File: src/rtl/add_serial_sched.sv
// Round-robin / fixed-priority scheduler sharing one bit-serial adder among NREQ requesters.
// Define ADD_SERIAL_SCHED_RR_EN for round-robin arbitration; otherwise the lowest index wins.
module add_serial_sched #(
   parameter int NREQ    = 4,
   parameter int W       = 8,
   parameter int ADD_LAT = 10
) (
   input  logic              clk,
   input  logic              rst,
   input  logic [NREQ-1:0]   req,
   input  logic [NREQ*W-1:0] a_in,
   input  logic [NREQ*W-1:0] b_in,
   output logic [NREQ-1:0]   gnt,
   output logic [NREQ-1:0]   done,
   output logic [W-1:0]      result,
   output logic              add_en,
   output logic [W-1:0]      add_a,
   output logic [W-1:0]      add_b,
   input  logic [W-1:0]      add_out
);

   localparam int IW = (NREQ > 1) ? $clog2(NREQ) : 1;
   localparam int CW = ($clog2(ADD_LAT) > 0) ? $clog2(ADD_LAT) : 1;

   // Handshake: a requester raises req[i] with valid operands and holds it until
   // done[i]; the grant edge is the only point where operands are sampled.
   typedef enum logic [1:0] {
      ST_IDLE    = 2'd0,
      ST_ISSUE   = 2'd1,
      ST_WAIT    = 2'd2,
      ST_RELEASE = 2'd3
   } state_t;

   state_t          state_q, state_d;
   logic [CW-1:0]   cnt_q, cnt_d;
   logic [IW-1:0]   win_q, win_d;
   logic [NREQ-1:0] gnt_q, gnt_d;
   logic [NREQ-1:0] done_q, done_d;
   logic [W-1:0]    result_q, result_d;
   logic            add_en_q, add_en_d;
   logic [W-1:0]    add_a_q, add_a_d;
   logic [W-1:0]    add_b_q, add_b_d;

   logic            req_any;
   logic [IW-1:0]   pick;

`ifdef ADD_SERIAL_SCHED_RR_EN
   logic [IW-1:0]   rr_ptr_q, rr_ptr_d;
   int unsigned     arb_t;
   logic [IW-1:0]   arb_cand;

   // Scan downwards so the candidate closest to rr_ptr overwrites the others.
   always_comb begin
      pick     = '0;
      req_any  = 1'b0;
      arb_t    = 0;
      arb_cand = '0;
      for (int k = NREQ - 1; k >= 0; k--) begin
         arb_t = int'(rr_ptr_q) + k;
         if (arb_t >= NREQ) arb_t = arb_t - NREQ;
         arb_cand = IW'(arb_t);
         if (req[arb_cand]) begin
            pick    = arb_cand;
            req_any = 1'b1;
         end
      end
   end
`else
   always_comb begin
      pick    = '0;
      req_any = 1'b0;
      for (int k = NREQ - 1; k >= 0; k--) begin
         if (req[k]) begin
            pick    = IW'(k);
            req_any = 1'b1;
         end
      end
   end
`endif

   always_comb begin
      state_d  = state_q;
      cnt_d    = cnt_q;
      win_d    = win_q;
      gnt_d    = gnt_q;
      done_d   = '0;
      result_d = result_q;
      add_en_d = 1'b0;
      add_a_d  = add_a_q;
      add_b_d  = add_b_q;
`ifdef ADD_SERIAL_SCHED_RR_EN
      rr_ptr_d = rr_ptr_q;
`endif
      case (state_q)
         ST_IDLE: begin
            if (req_any) begin
               win_d    = pick;
               gnt_d    = {{(NREQ-1){1'b0}}, 1'b1} << pick;
               add_a_d  = a_in[pick*W +: W];
               add_b_d  = b_in[pick*W +: W];
               add_en_d = 1'b1;
               state_d  = ST_ISSUE;
            end
         end
         ST_ISSUE: begin
            cnt_d   = '0;
            state_d = ST_WAIT;
         end
         ST_WAIT: begin
            if (cnt_q == CW'(ADD_LAT - 1)) begin
               result_d = add_out;
               done_d   = {{(NREQ-1){1'b0}}, 1'b1} << win_q;
               // Release pulse: returns the adder from DONE to IDLE.
               add_en_d = 1'b1;
               state_d  = ST_RELEASE;
            end else begin
               cnt_d = cnt_q + 1'b1;
            end
         end
         ST_RELEASE: begin
            gnt_d   = '0;
`ifdef ADD_SERIAL_SCHED_RR_EN
            rr_ptr_d = (win_q == IW'(NREQ - 1)) ? '0 : win_q + 1'b1;
`endif
            state_d = ST_IDLE;
         end
         default: state_d = ST_IDLE;
      endcase
   end

   always_ff @(posedge clk or posedge rst) begin
      if (rst) begin
         state_q  <= ST_IDLE;
         cnt_q    <= '0;
         win_q    <= '0;
         gnt_q    <= '0;
         done_q   <= '0;
         result_q <= '0;
         add_en_q <= 1'b0;
         add_a_q  <= '0;
         add_b_q  <= '0;
`ifdef ADD_SERIAL_SCHED_RR_EN
         rr_ptr_q <= '0;
`endif
      end else begin
         state_q  <= state_d;
         cnt_q    <= cnt_d;
         win_q    <= win_d;
         gnt_q    <= gnt_d;
         done_q   <= done_d;
         result_q <= result_d;
         add_en_q <= add_en_d;
         add_a_q  <= add_a_d;
         add_b_q  <= add_b_d;
`ifdef ADD_SERIAL_SCHED_RR_EN
         rr_ptr_q <= rr_ptr_d;
`endif
      end
   end

   assign gnt    = gnt_q;
   assign done   = done_q;
   assign result = result_q;
   assign add_en = add_en_q;
   assign add_a  = add_a_q;
   assign add_b  = add_b_q;

endmodule

File: config.mk
export PLATFORM = ihp-sg13g2
export DESIGN_NAME = add_serial_sched
export DESIGN_NICKNAME = d
export VERILOG_FILES = /design/src/rtl/add_serial_sched.sv
export SDC_FILE = /design/constraint.sdc
export NUM_CORES = 1
export LEC_CHECK = 0
export ABC_AREA = 1
export BUFFER_PORTS_ARGS = -buffer_cell sg13g2_buf_2
export CAP_MARGIN = 40
export CORE_MARGIN = 24
export CORE_UTILIZATION = 48
export DETAILED_ROUTE_END_ITERATION = 10
export HOLD_SLACK_MARGIN = 0.05
export PLACE_DENSITY = 0.81
export SKIP_LAST_GASP = 1
export SYNTH_ARGS = -nofsm -noshare
export SYNTH_HDL_FRONTEND = slang
export SYNTH_SLANG_ARGS = --single-unit
File: constraint.sdc
create_clock -name clk -period 1.3 [get_ports clk]
set_input_delay 0.26 -clock clk [delete_from_list [all_inputs] [get_ports clk]]
set_output_delay 0.26 -clock clk [all_outputs]
set_load 0.05 [all_outputs]
==> results of run 1 <==
[worst reg2reg max path: stages (launching register included)]
cell and delay (ns):
sg13g2_dfrbpq_1 0.20, sg13g2_inv_1 0.04, sg13g2_nor2_1 0.13, sg13g2_nand2b_1 0.16, sg13g2_buf_1 0.16, sg13g2_o21ai_1 0.13
[stage by stage]
step                 util  hold WS (ns)
finish              0.666         0.205
global route        0.666         0.185
CTS                 0.666         0.190
detailed placement  0.644         0.273
global placement    0.644         0.255
floorplan               -         0.249
[kinds of logic (layout without fill, tap and decap cells)]
family | after synthesis | after routing | share of synthesized area
AOI/OAI and AO/OA | 22 | 22 | 0.0522
xor gates and xnor gates | 2 | 2 | 0.00733
buffers and inverters | 42 | 185 | 0.0705
DFF | 41 | 41 | 0.507
and+or+nand+nor | 175 | 175 | 0.363
[per-layer routing]
metal / part of all wire / wire length (um)
Metal5: 0 / 0
Metal4: 0.019 / 193
Metal3: 0.50 / 5200
Metal2: 0.48 / 4990
[final cells by class]
class                      instances  area, um2
clock buffer                       9        131
inverter                          27        147
multi-input combinational        199       1670
clock inverter                     7       38.1
fill                             409       2640
sequential                        41       2010
timing repair buffer             142       1250
[how the worst min path moves through the flow]
stage | to | slack, ns | depth (start not counted)
finish | add_b[3] | 0.20 | 3
global route | add_a[1] | 0.18 | 3
CTS | add_a[1] | 0.19 | 3
detailed placement | done[1] | 0.27 | 1
global placement | done[1] | 0.25 | 1
floorplan | done[0] | 0.25 | 1
[flip-flops by register name (all words and copies together) (netlist names)]
signal / count
add_a: 8
add_b: 8
add_en: 1
cnt_q: 4
done: 4
gnt: 4
result: 8
state_q: 2
win_q: 2
[power breakdown]
part | switching [uW] | internal (uW)
Sequential | 187 | 2440
Combinational | 1360 | 602
Clock | 288 | 270
[layout by cell type (no fill, tap or decap), drive strengths merged]
| cell | instances |
|---|---|
| dfrbpq | 41 |
| nor2 | 15 |
| xnor2 | 1 |
| o21ai | 15 |
| a22oi | 1 |
| nor2b | 2 |
| nor3 | 5 |
| inv | 34 |
| xor2 | 1 |
| a21oi | 6 |
| and2 | 1 |
| buf | 151 |
| nand2b | 1 |
| nand3 | 73 |
| nand2 | 78 |
==> results.md, run 1 <==
- Post-synthesis cell count: around 280
- Inserted tap cell count: 0
- Largest net degree at the start of global routing: 9
- Chip width: around 140 um
- Overflow left after global routing: 0
- Startpoint types: register
- Post-synthesis net count: 360
- First drt pass iteration count: 4
- Min Tclk post-route: just under 1 ns
- Accumulated negative setup slack: 0 ns
- All-Layer GR Usage: 0.0737
- Wire length of the first global-routing pass: ~16 mm
- Global Route Metal4 Usage: 0
- Final Power: approximately 5100 uW
- Cells after DPL: 409
- Number of slew-limit violations in the final report: 0
- Post-cts gate resize count: 0
- Worst-path maximum fanout: 7
- Number of diodes: 0
- Dpl hpwl: between 8 and 9 mm
- Result of the run: finished, final reports clean
- Number of buffers inserted by port buffering: 110
- Register clock-pin slew on the reported worst setup and hold paths: about 0.04 ns
- Yosys synthesis warning count: 1
- Data arrival, critical path: around 1.1 ns
- Worst path depth: 5
- Number of non-filler instances in the completed layout: approximately 430
- Crit-path max cell delay: around 0.20 ns
- Max IR drop VDD: ~0.0075 V
- Max Clock Skew: 0.00371 ns
- Final setup viols: 0
- Max Clk Rate: 1.03 GHz
- Placer congestion estimate: between 0.5 and 0.6
- Critical path origin: state_q[1]
- Cell at the slowest stage of the critical path: sg13g2_dfrbpq_1
- Synthesized area divided by synthesized cell count: around 14 um2
- Area added between synthesis and finish: 32.5%
- Final setup slack of the worst path: approximately 0.33 ns
- Critical Path End: result[2]
- Portion of the clock cycle consumed by the worst path in the final layout: 0.743
- Initial cell density of the core: 0.502
- Antenna Nets Post-Route: 0
- GR Util Metal3: 0.128
- TritonCTS buffer count: 9
- Hold Violations, Final: 0
- Critical path class: reg2reg
- Pleak: around 0.20 uW
- Setup repair after global routing missed its margin: false
- Metal2 routing resource usage after global routing: 0.170
- Min-delay worst type: in2reg
- Boundary pin count: 111
- Cell taking the most area after synthesis: sg13g2_dfrbpq_1
- CTS Hold Bufs: 0
- Area share of the leading cell type in the synthesized netlist: 0.507
- Core footprint: around 7900 um2
- Relative slew slack: 0.908
- CP bufs+invs: 2
- Transition at the pin with the smallest max-transition slack: between 0.2 and 0.25 ns
- Capturing element type of the critical path: register
- Aggregate routed wire length: 10.4 mm
- Bufs on Longest Clock Path: 2
- Required time reported for the critical path endpoint: ~1.4 ns
- Most common library cells after synthesis: 77 x sg13g2_nand2_1, 73 x sg13g2_nand3_1, 41 x sg13g2_dfrbpq_1
- Pre-CTS WS: approximately 0.15 ns
- Number of sinks handled by clock tree synthesis: slightly above 40
- Final-stage net count: about 500
- Dominant register cell in the synthesized netlist: sg13g2_dfrbpq_1
- Number of global-route vias before repair: between 2000 and 2500
- Number of storage elements in the synthesis netlist: 41
- Post-CTS repair timing setup buffer count: 0
- Via Count: between 2000 and 2500
- Ranking of synthesized cells by area: sg13g2_dfrbpq_1 51%, sg13g2_nand3_1 17%, sg13g2_nand2_1 14%
- Register-to-register path setup slack: about 0.33 ns
- Area of all placed cells without fillers: roughly 5200 um2
- H-tree depth: 3
- Total power divided by cell area: between 900 and 1000 nW/um2
- Initial DRC count: between 100 and 150
- Placed instance area: around 5000 um2
- Clock root buffer: sg13g2_buf_4
- Std-Cell Rows: 23
- Worst r2r path cells: 5
- Clock latency on the worst-skew pair: 0.22 ns
- Average detailed-routed wire length per instance: 24.4 um
- Cell type group with the largest total delay on the critical path: simple AND/OR/NAND/NOR gates
- Reg2reg start: state_q[1]
- Number of violations of the max-capacitance limit: 0
- Max-fanout violation count: 0
- Initial antenna violation count: 0
- Clock tree from TritonCTS: done
- Critical-path cell list: inv_1 > nor2_1 > nand2b_1 > buf_1 > o21ai_1
- Die Y-Extent: approximately 140 um
- Netlist Area Pre-Place: 3960 um2
- GRT busiest layer: Metal2
- Count of cell types in the netlist: 21
- Cell with the most instances after synthesis: sg13g2_nand2_1
- Startpoint of the tightest hold check path: b_in[3]
- Count of unresolved DRC violations after routing: 0
- Fraction of layout cells with a size suffix above 1: 0.304
- End of the worst register-to-register path: result[2]
- Via-per-instance ratio: ~5.2
- Area of the die: 19300 um2
- Share of the yosys chip area belonging to registers: 0.507
No activity file was read; power rests on OpenSTA's default activity.
==> run 2: changes to the inputs <==
Settings changed: ABC_AREA 1 to 0, CORE_UTILIZATION 48 to 49, PLACE_DENSITY 0.81 to 0.82.
Clock period 1.3 ns to 0.98 ns, I/O delays scaled along.
==> run 2 against run 1 <==
- sequential share of layout area shrank 1.4 points
- largest cell class unchanged
- highest routed layer unchanged
- core utilization grew 2.9 points
- final cell count shrank 9.2%
- count of clock-buffer cells in the layout is the same
- synthesized cell count shrank 16%
==> results.md, run 2 <==
- Result of the run: finished, final reports clean
- Placed instance area: 5260 um2 (+3.6%)
- Critical path class: reg2reg
- Average detailed-routed wire length per instance: 27.5 um (+13%)
- Number of slew-limit violations in the final report: 0 (unchanged)
- Overflow left after global routing: 0 (unchanged)
- Hold Violations, Final: 0 (unchanged)
- Max Clk Rate: 1.08 GHz (+4.4%)
- Placer congestion estimate: 0.560 (-4.6%)
- Synthesized area divided by synthesized cell count: 17.0 um2 (+21%)
- Register-to-register path setup slack: 0.05 ns (-0.28 ns)
- Area of all placed cells without fillers: 5450 um2 (+3.8%)
- Count of cell types in the netlist: 25 (+19%)
- Max IR drop VDD: 0.0128 V (+72%)
- Fill cell total of the finished layout: 398 (-2.7%)
- Accumulated negative setup slack: 0 ns (unchanged)
- Via Count: 2188 (-1.6%)
- Number of diodes: 0 (unchanged)
- Number of global-route vias before repair: 2257 (-5.4%)
- All-Layer GR Usage: 0.0764 (+0.00272)
- Wire length of the first global-routing pass: 16.0 mm (+2.2%)
- Setup repair after global routing missed its margin: false
- Min Tclk post-route: 0.926 ns (-0.0403 ns)
- Boundary pin count: 111 (unchanged)
- Transition at the pin with the smallest max-transition slack: 0.164 ns (-0.0669 ns)
- Number of non-filler instances in the completed layout: 386 (-9.2%)
- Worst-path maximum fanout: 8 (+1)
- Clock root buffer: sg13g2_buf_4
- Number of buffers inserted by port buffering: 110 (unchanged)
- Chip width: 138 um (-0.35%)
- Max-fanout violation count: 0 (unchanged)
- Critical-path cell list: nand2b_2 > or4_1 > buf_2 > mux2_1
- Initial cell density of the core: 0.510 (+0.00776)
- Die Y-Extent: 138 um (-0.35%)
- Post-synthesis net count: 314 (-13%)
- Cell at the slowest stage of the critical path: sg13g2_dfrbpq_1
- Data arrival, critical path: 1.03 ns (-0.02 ns)
- Area share of the leading cell type in the synthesized netlist: 0.502 (-0.00499)
- Initial DRC count: 232 (+63%)
- Largest net degree at the start of global routing: 9 (unchanged)
- Number of violations of the max-capacitance limit: 0 (unchanged)
- Crit-path max cell delay: 0.21 ns (about the same)
- Count of unresolved DRC violations after routing: 0 (unchanged)
- Startpoint types: register
- Required time reported for the critical path endpoint: 1.08 ns (-0.30 ns)
- Post-synthesis cell count: 236 (-16%)
- Number of storage elements in the synthesis netlist: 41 (unchanged)
- Final-stage net count: 459 (-7.8%)
- Share of the yosys chip area belonging to registers: 0.502 (-0.00499)
- Cells after DPL: 369 (-9.8%)
- Worst Hold Slack: 0.163 ns (-0.0413 ns)
- Dpl hpwl: 9.16 mm (+4.2%)
- Dominant register cell in the synthesized netlist: sg13g2_dfrbpq_1
- Initial antenna violation count: 0 (unchanged)
- CP bufs+invs: 1 (-1)
- Final Core Density: 0.694 (+0.0287)
- Max Clock Skew: 0.00424 ns (+0.000530 ns)
- Core footprint: 7850 um2 (-0.53%)
- Inserted tap cell count: 0 (unchanged)
- Cell type group with the largest total delay on the critical path: simple AND/OR/NAND/NOR gates
- Yosys synthesis warning count: 1 (unchanged)
- Pleak: 0.188 uW (-4.5%)
- CTS Hold Bufs: 0 (unchanged)
- Std-Cell Rows: 23 (unchanged)
- Aggregate routed wire length: 10.6 mm (+2.3%)
- Antenna Nets Post-Route: 0 (unchanged)
- Relative slew slack: 0.935 (+0.0267)
- Commonest non-fill, non-tap cell in the layout: sg13g2_buf_2
- Fraction of layout cells with a size suffix above 1: 0.365 (+0.0618)
- H-tree depth: 3 (unchanged)
- Min-delay worst type: in2reg
- Ranking of synthesized cells by area: sg13g2_dfrbpq_1 50%, sg13g2_a221oi_1 7.6%, sg13g2_nand2b_1 6.4%
- Bufs on Longest Clock Path: 2 (unchanged)
- TritonCTS buffer count: 9 (unchanged)
- Portion of the clock cycle consumed by the worst path in the final layout: 0.945 (+0.202)
- Area added between synthesis and finish: 36.1%
- Cell taking the most area after synthesis: sg13g2_dfrbpq_1
- Total power divided by cell area: 1320 nW/um2 (+35%)
- Register clock-pin slew on the reported worst setup and hold paths: 0.05 ns (about the same)
- Most frequent cells in the layout: 116 x sg13g2_buf_2, 40 x sg13g2_dfrbpq_1, 30 x sg13g2_inv_1
- Netlist Area Pre-Place: 4000 um2 (+1.0%)
- Clock latency on the worst-skew pair: 0.22 ns (about the same)
- Final setup viols: 0 (unchanged)
- Cell with the most instances after synthesis: sg13g2_dfrbpq_1
- Clock tree from TritonCTS: done
- Most common library cells after synthesis: 41 x sg13g2_dfrbpq_1, 28 x sg13g2_nand2b_1, 24 x sg13g2_inv_1
- Via-per-instance ratio: 5.67 (+8.4%)
- Number of sinks handled by clock tree synthesis: 41 (unchanged)
- First drt pass iteration count: 4 (unchanged)
- Area of the die: 19100 um2 (-0.69%)
- Capturing element type of the critical path: register
run 2: cell count changes after synthesis, sizes merged, moves of 9 or more:
| cell | before | now |
|---|---|---|
| nor2 | 15 | 6 |
| a21oi | 6 | 18 |
| a221oi | 0 | 21 |
| nand2 | 78 | 6 |
| nand3 | 73 | 5 |
| a22oi | 1 | 16 |
| nand2b | 1 | 28 |
run 2: layer usage:
layer	GRT usage	up-vias	routed length (um)
Metal1	-	1169	-
Metal2	0.214	974	6140
Metal3	0.104	45	4110
Metal4	0	0	380
Metal5	0	-	0
run 2: path summary, 6_finish.rpt:
kind / depth (start not counted) / end / startpoint
min in group asynchronous: 2 / cnt_q[3] / rst
worst max register to register: 4 / result[7] / cnt_q[2]
max in group asynchronous: 4 / add_b[4] / rst
worst min-delay path: 2 / result[5] / add_out[5]
worst max-delay path: 4 / result[7] / cnt_q[2]
worst min register to register: 1 / done[1] / win_q[1]
run 2: power breakdown:
group,switching [uW],internal (uW)
clock network,385,359
registers,293,3230
logic,1810,1110
total,2490,4700
run 2: kinds of logic after synthesis:
kind of cell	synth area share
compound gates	0.202
xor+xnor	0.00363
buf+inv	0.0939
flops	0.502
mux	0.0363
simple gates	0.162
run 2: layout make-up:
type                            count  area, um2  share of cell area
Clock buffer                        9        131              0.0240
Clock inverter                      7       38.1             0.00700
Inverter                           24        132              0.0243
Multi-Input combinational cell    152       1620               0.298
Sequential cell                    41       2010               0.369
Timing Repair Buffer              153       1510               0.278
run 2: what timing repair did:
action,CTS,global route
setup buffers,0,1
hold endpoints to repair,0,0
endpoints found under the setup margin,0,8
resized for setup,0,2
run 2: stage by stage:
stage	worst slack [ns]	power, uW
floorplan	0.0236	5490
global placement	-0.0331	6360
detailed placement	-0.0782	6470
CTS	0.0367	7230
global route	0.00522	7580
finish	0.0539	7190
==> run 3: changes to the inputs <==
Settings changed: CORE_UTILIZATION 49 to 25, PLACE_DENSITY 0.82 to unset.
==> run 3 against run 2 <==
- sequential power about the same
- setup slack worse by 0.031 ns
- global-route usage fell by 2.5 points
- design area increased by 1.1%
- combinational power barely moved
- largest cell class unchanged
- highest routed layer unchanged
==> results.md, run 3 (synthesis gave the netlist of run 2 again) <==
- Result of the run: finished, final reports clean
- Bufs on Longest Clock Path: 2 (unchanged)
- Wire length of the first global-routing pass: 17.1 mm (+6.9%)
- Clock root buffer: sg13g2_buf_4
- Aggregate routed wire length: 11.8 mm (+11%)
- Number of slew-limit violations in the final report: 0 (unchanged)
- Core footprint: 15300 um2 (+95%)
- First drt pass iteration count: 4 (unchanged)
- Overflow left after global routing: 0 (unchanged)
- Boundary pin count: 111 (unchanged)
- Antenna Nets Post-Route: 0 (unchanged)
- Average detailed-routed wire length per instance: 29.4 um (+7.0%)
- Max Clk Rate: 1.05 GHz (-3.2%)
- TritonCTS buffer count: 9 (unchanged)
- Number of sinks handled by clock tree synthesis: 41 (unchanged)
- Portion of the clock cycle consumed by the worst path in the final layout: 0.976 (+0.0314)
- Max IR drop VDD: 0.0340 V (+160%)
- Relative slew slack: 0.884 (-0.0509)
- Via Count: 2217 (+1.3%)
- Largest net degree at the start of global routing: 9 (unchanged)
- Min Tclk post-route: 0.957 ns (+0.0308 ns)
- Final-stage net count: 472 (+2.8%)
- Area added between synthesis and finish: 37.6%
- Area of the die: 30500 um2 (+59%)
- Required time reported for the critical path endpoint: 1.09 ns (about the same)
- Die Y-Extent: 175 um (+26%)
- Final setup viols: 0 (unchanged)
- Chip width: 175 um (+26%)
- Clock tree from TritonCTS: done
- Critical path class: reg2reg
- Transition at the pin with the smallest max-transition slack: 0.292 ns (+0.128 ns)
- Max Clock Skew: 0.0116 ns (+0.00735 ns)
- Initial cell density of the core: 0.262 (-0.248)
- Initial antenna violation count: 0 (unchanged)
- Via-per-instance ratio: 5.56 (-2.0%)
- Capturing element type of the critical path: register
- Fraction of layout cells with a size suffix above 1: 0.361 (-0.00438)
- Std-Cell Rows: 32 (+39%)
- Inserted tap cell count: 0 (unchanged)
- Placed instance area: 5270 um2 (+0.21%)
- Number of buffers inserted by port buffering: 110 (unchanged)
- Min-delay worst type: in2reg
- Total power divided by cell area: 1310 nW/um2 (-0.49%)
- Number of diodes: 0 (unchanged)
- Max-fanout violation count: 0 (unchanged)
- Dpl hpwl: 9.67 mm (+5.5%)
- All-Layer GR Usage: 0.0510 (-0.0254)
- Data arrival, critical path: 1.06 ns (+0.03 ns)
- Hold Violations, Final: 0 (unchanged)
- Area of all placed cells without fillers: 5500 um2 (+1.1%)
- Number of violations of the max-capacitance limit: 0 (unchanged)
- Placer congestion estimate: 0.605 (+8.0%)
- Worst-path maximum fanout: 5 (-3)
- Clock latency on the worst-skew pair: 0.23 ns (about the same)
- Pleak: 0.639 uW (+240%)
- Worst Hold Slack: 0.161 ns (-0.00246 ns)
- Register clock-pin slew on the reported worst setup and hold paths: 0.04 ns (about the same)
- Most frequent cells in the layout: 119 x sg13g2_buf_2, 38 x sg13g2_dfrbpq_1, 38 x sg13g2_buf_1
- Initial DRC count: 140 (-40%)
- Startpoint types: register
- H-tree depth: 3 (unchanged)
- Count of unresolved DRC violations after routing: 0 (unchanged)
- Commonest non-fill, non-tap cell in the layout: sg13g2_buf_2
- Number of global-route vias before repair: 2381 (+5.5%)
==> run 3: cell count changes in the layout (fill, tap and decap cells not counted), sizes merged <==
| cell | before | now |
|---|---|---|
| buf | 162 | 175 |
==> run 3: worst max-delay path: stages, from the launching register on <==
cell             delay [ns]
sg13g2_dfrbpq_2        0.20
sg13g2_nand2b_2        0.13
sg13g2_or4_1           0.27
sg13g2_buf_8           0.11
sg13g2_mux2_1          0.14
==> run 3: timing repair <==
action / CTS / global route
pin swaps: 0 / 1
setup buffers: 0 / 3
setup endpoints to repair: 4 / 8
resized for setup: 1 / 7
hold buffers: 0 / 0
==> run 3: per-stage QoR <==
stage / util / setup WS [ns] / total power, uW / instances / setup TNS, ns
final: 0.361 / 0.0231 / 7230 / 399 / 0
after global routing: 0.361 / -0.0113 / 7640 / 399 / -0.0295
after CTS: 0.357 / 0.0183 / 7270 / 396 / 0
after detailed placement: 0.345 / -0.113 / 6460 / 380 / -1.19
after global placement: 0.345 / -0.0718 / 6390 / 380 / -0.821
after floorplan: - / 0.0236 / 5490 / 236 / 0
==> run 3: worst paths after layout <==
path | startpoint | end | slack (ns) | cells after the start
worst max-delay path | cnt_q[2] | result[1] | 0.02 | 4
worst min-delay path | add_out[6] | result[6] | 0.16 | 2
worst max register to register | cnt_q[2] | result[1] | 0.02 | 4
worst min register to register | win_q[1] | done[0] | 0.29 | 1
max in group asynchronous | rst | done[0] | 0.39 | 3
min in group asynchronous | rst | cnt_q[0] | 0.22 | 2
==> run 3: layout make-up <==
cell class                 count  area (um2)
sequential                    41        2010
clock inverter                 7        38.1
inverter                      24         132
timing repair buffer         166        1570
fill                        1016        9770
multi-input combinational    152        1620
clock buffer                   9         131
==> run 3: where the power goes <==
group	switching (uW)	total, uW	internal [uW]
combinational	1840	2950	1110
sequential	266	3500	3230
clock	426	786	360
==> run 3: per-layer routing <==
layer,routed length (um),up-vias,part of all wire,global-route usage
Metal5,0,-,0,0
Metal4,207,0,0.018,0
Metal3,5490,45,0.47,0.0879
Metal2,6060,980,0.52,0.119
Metal1,-,1192,-,-
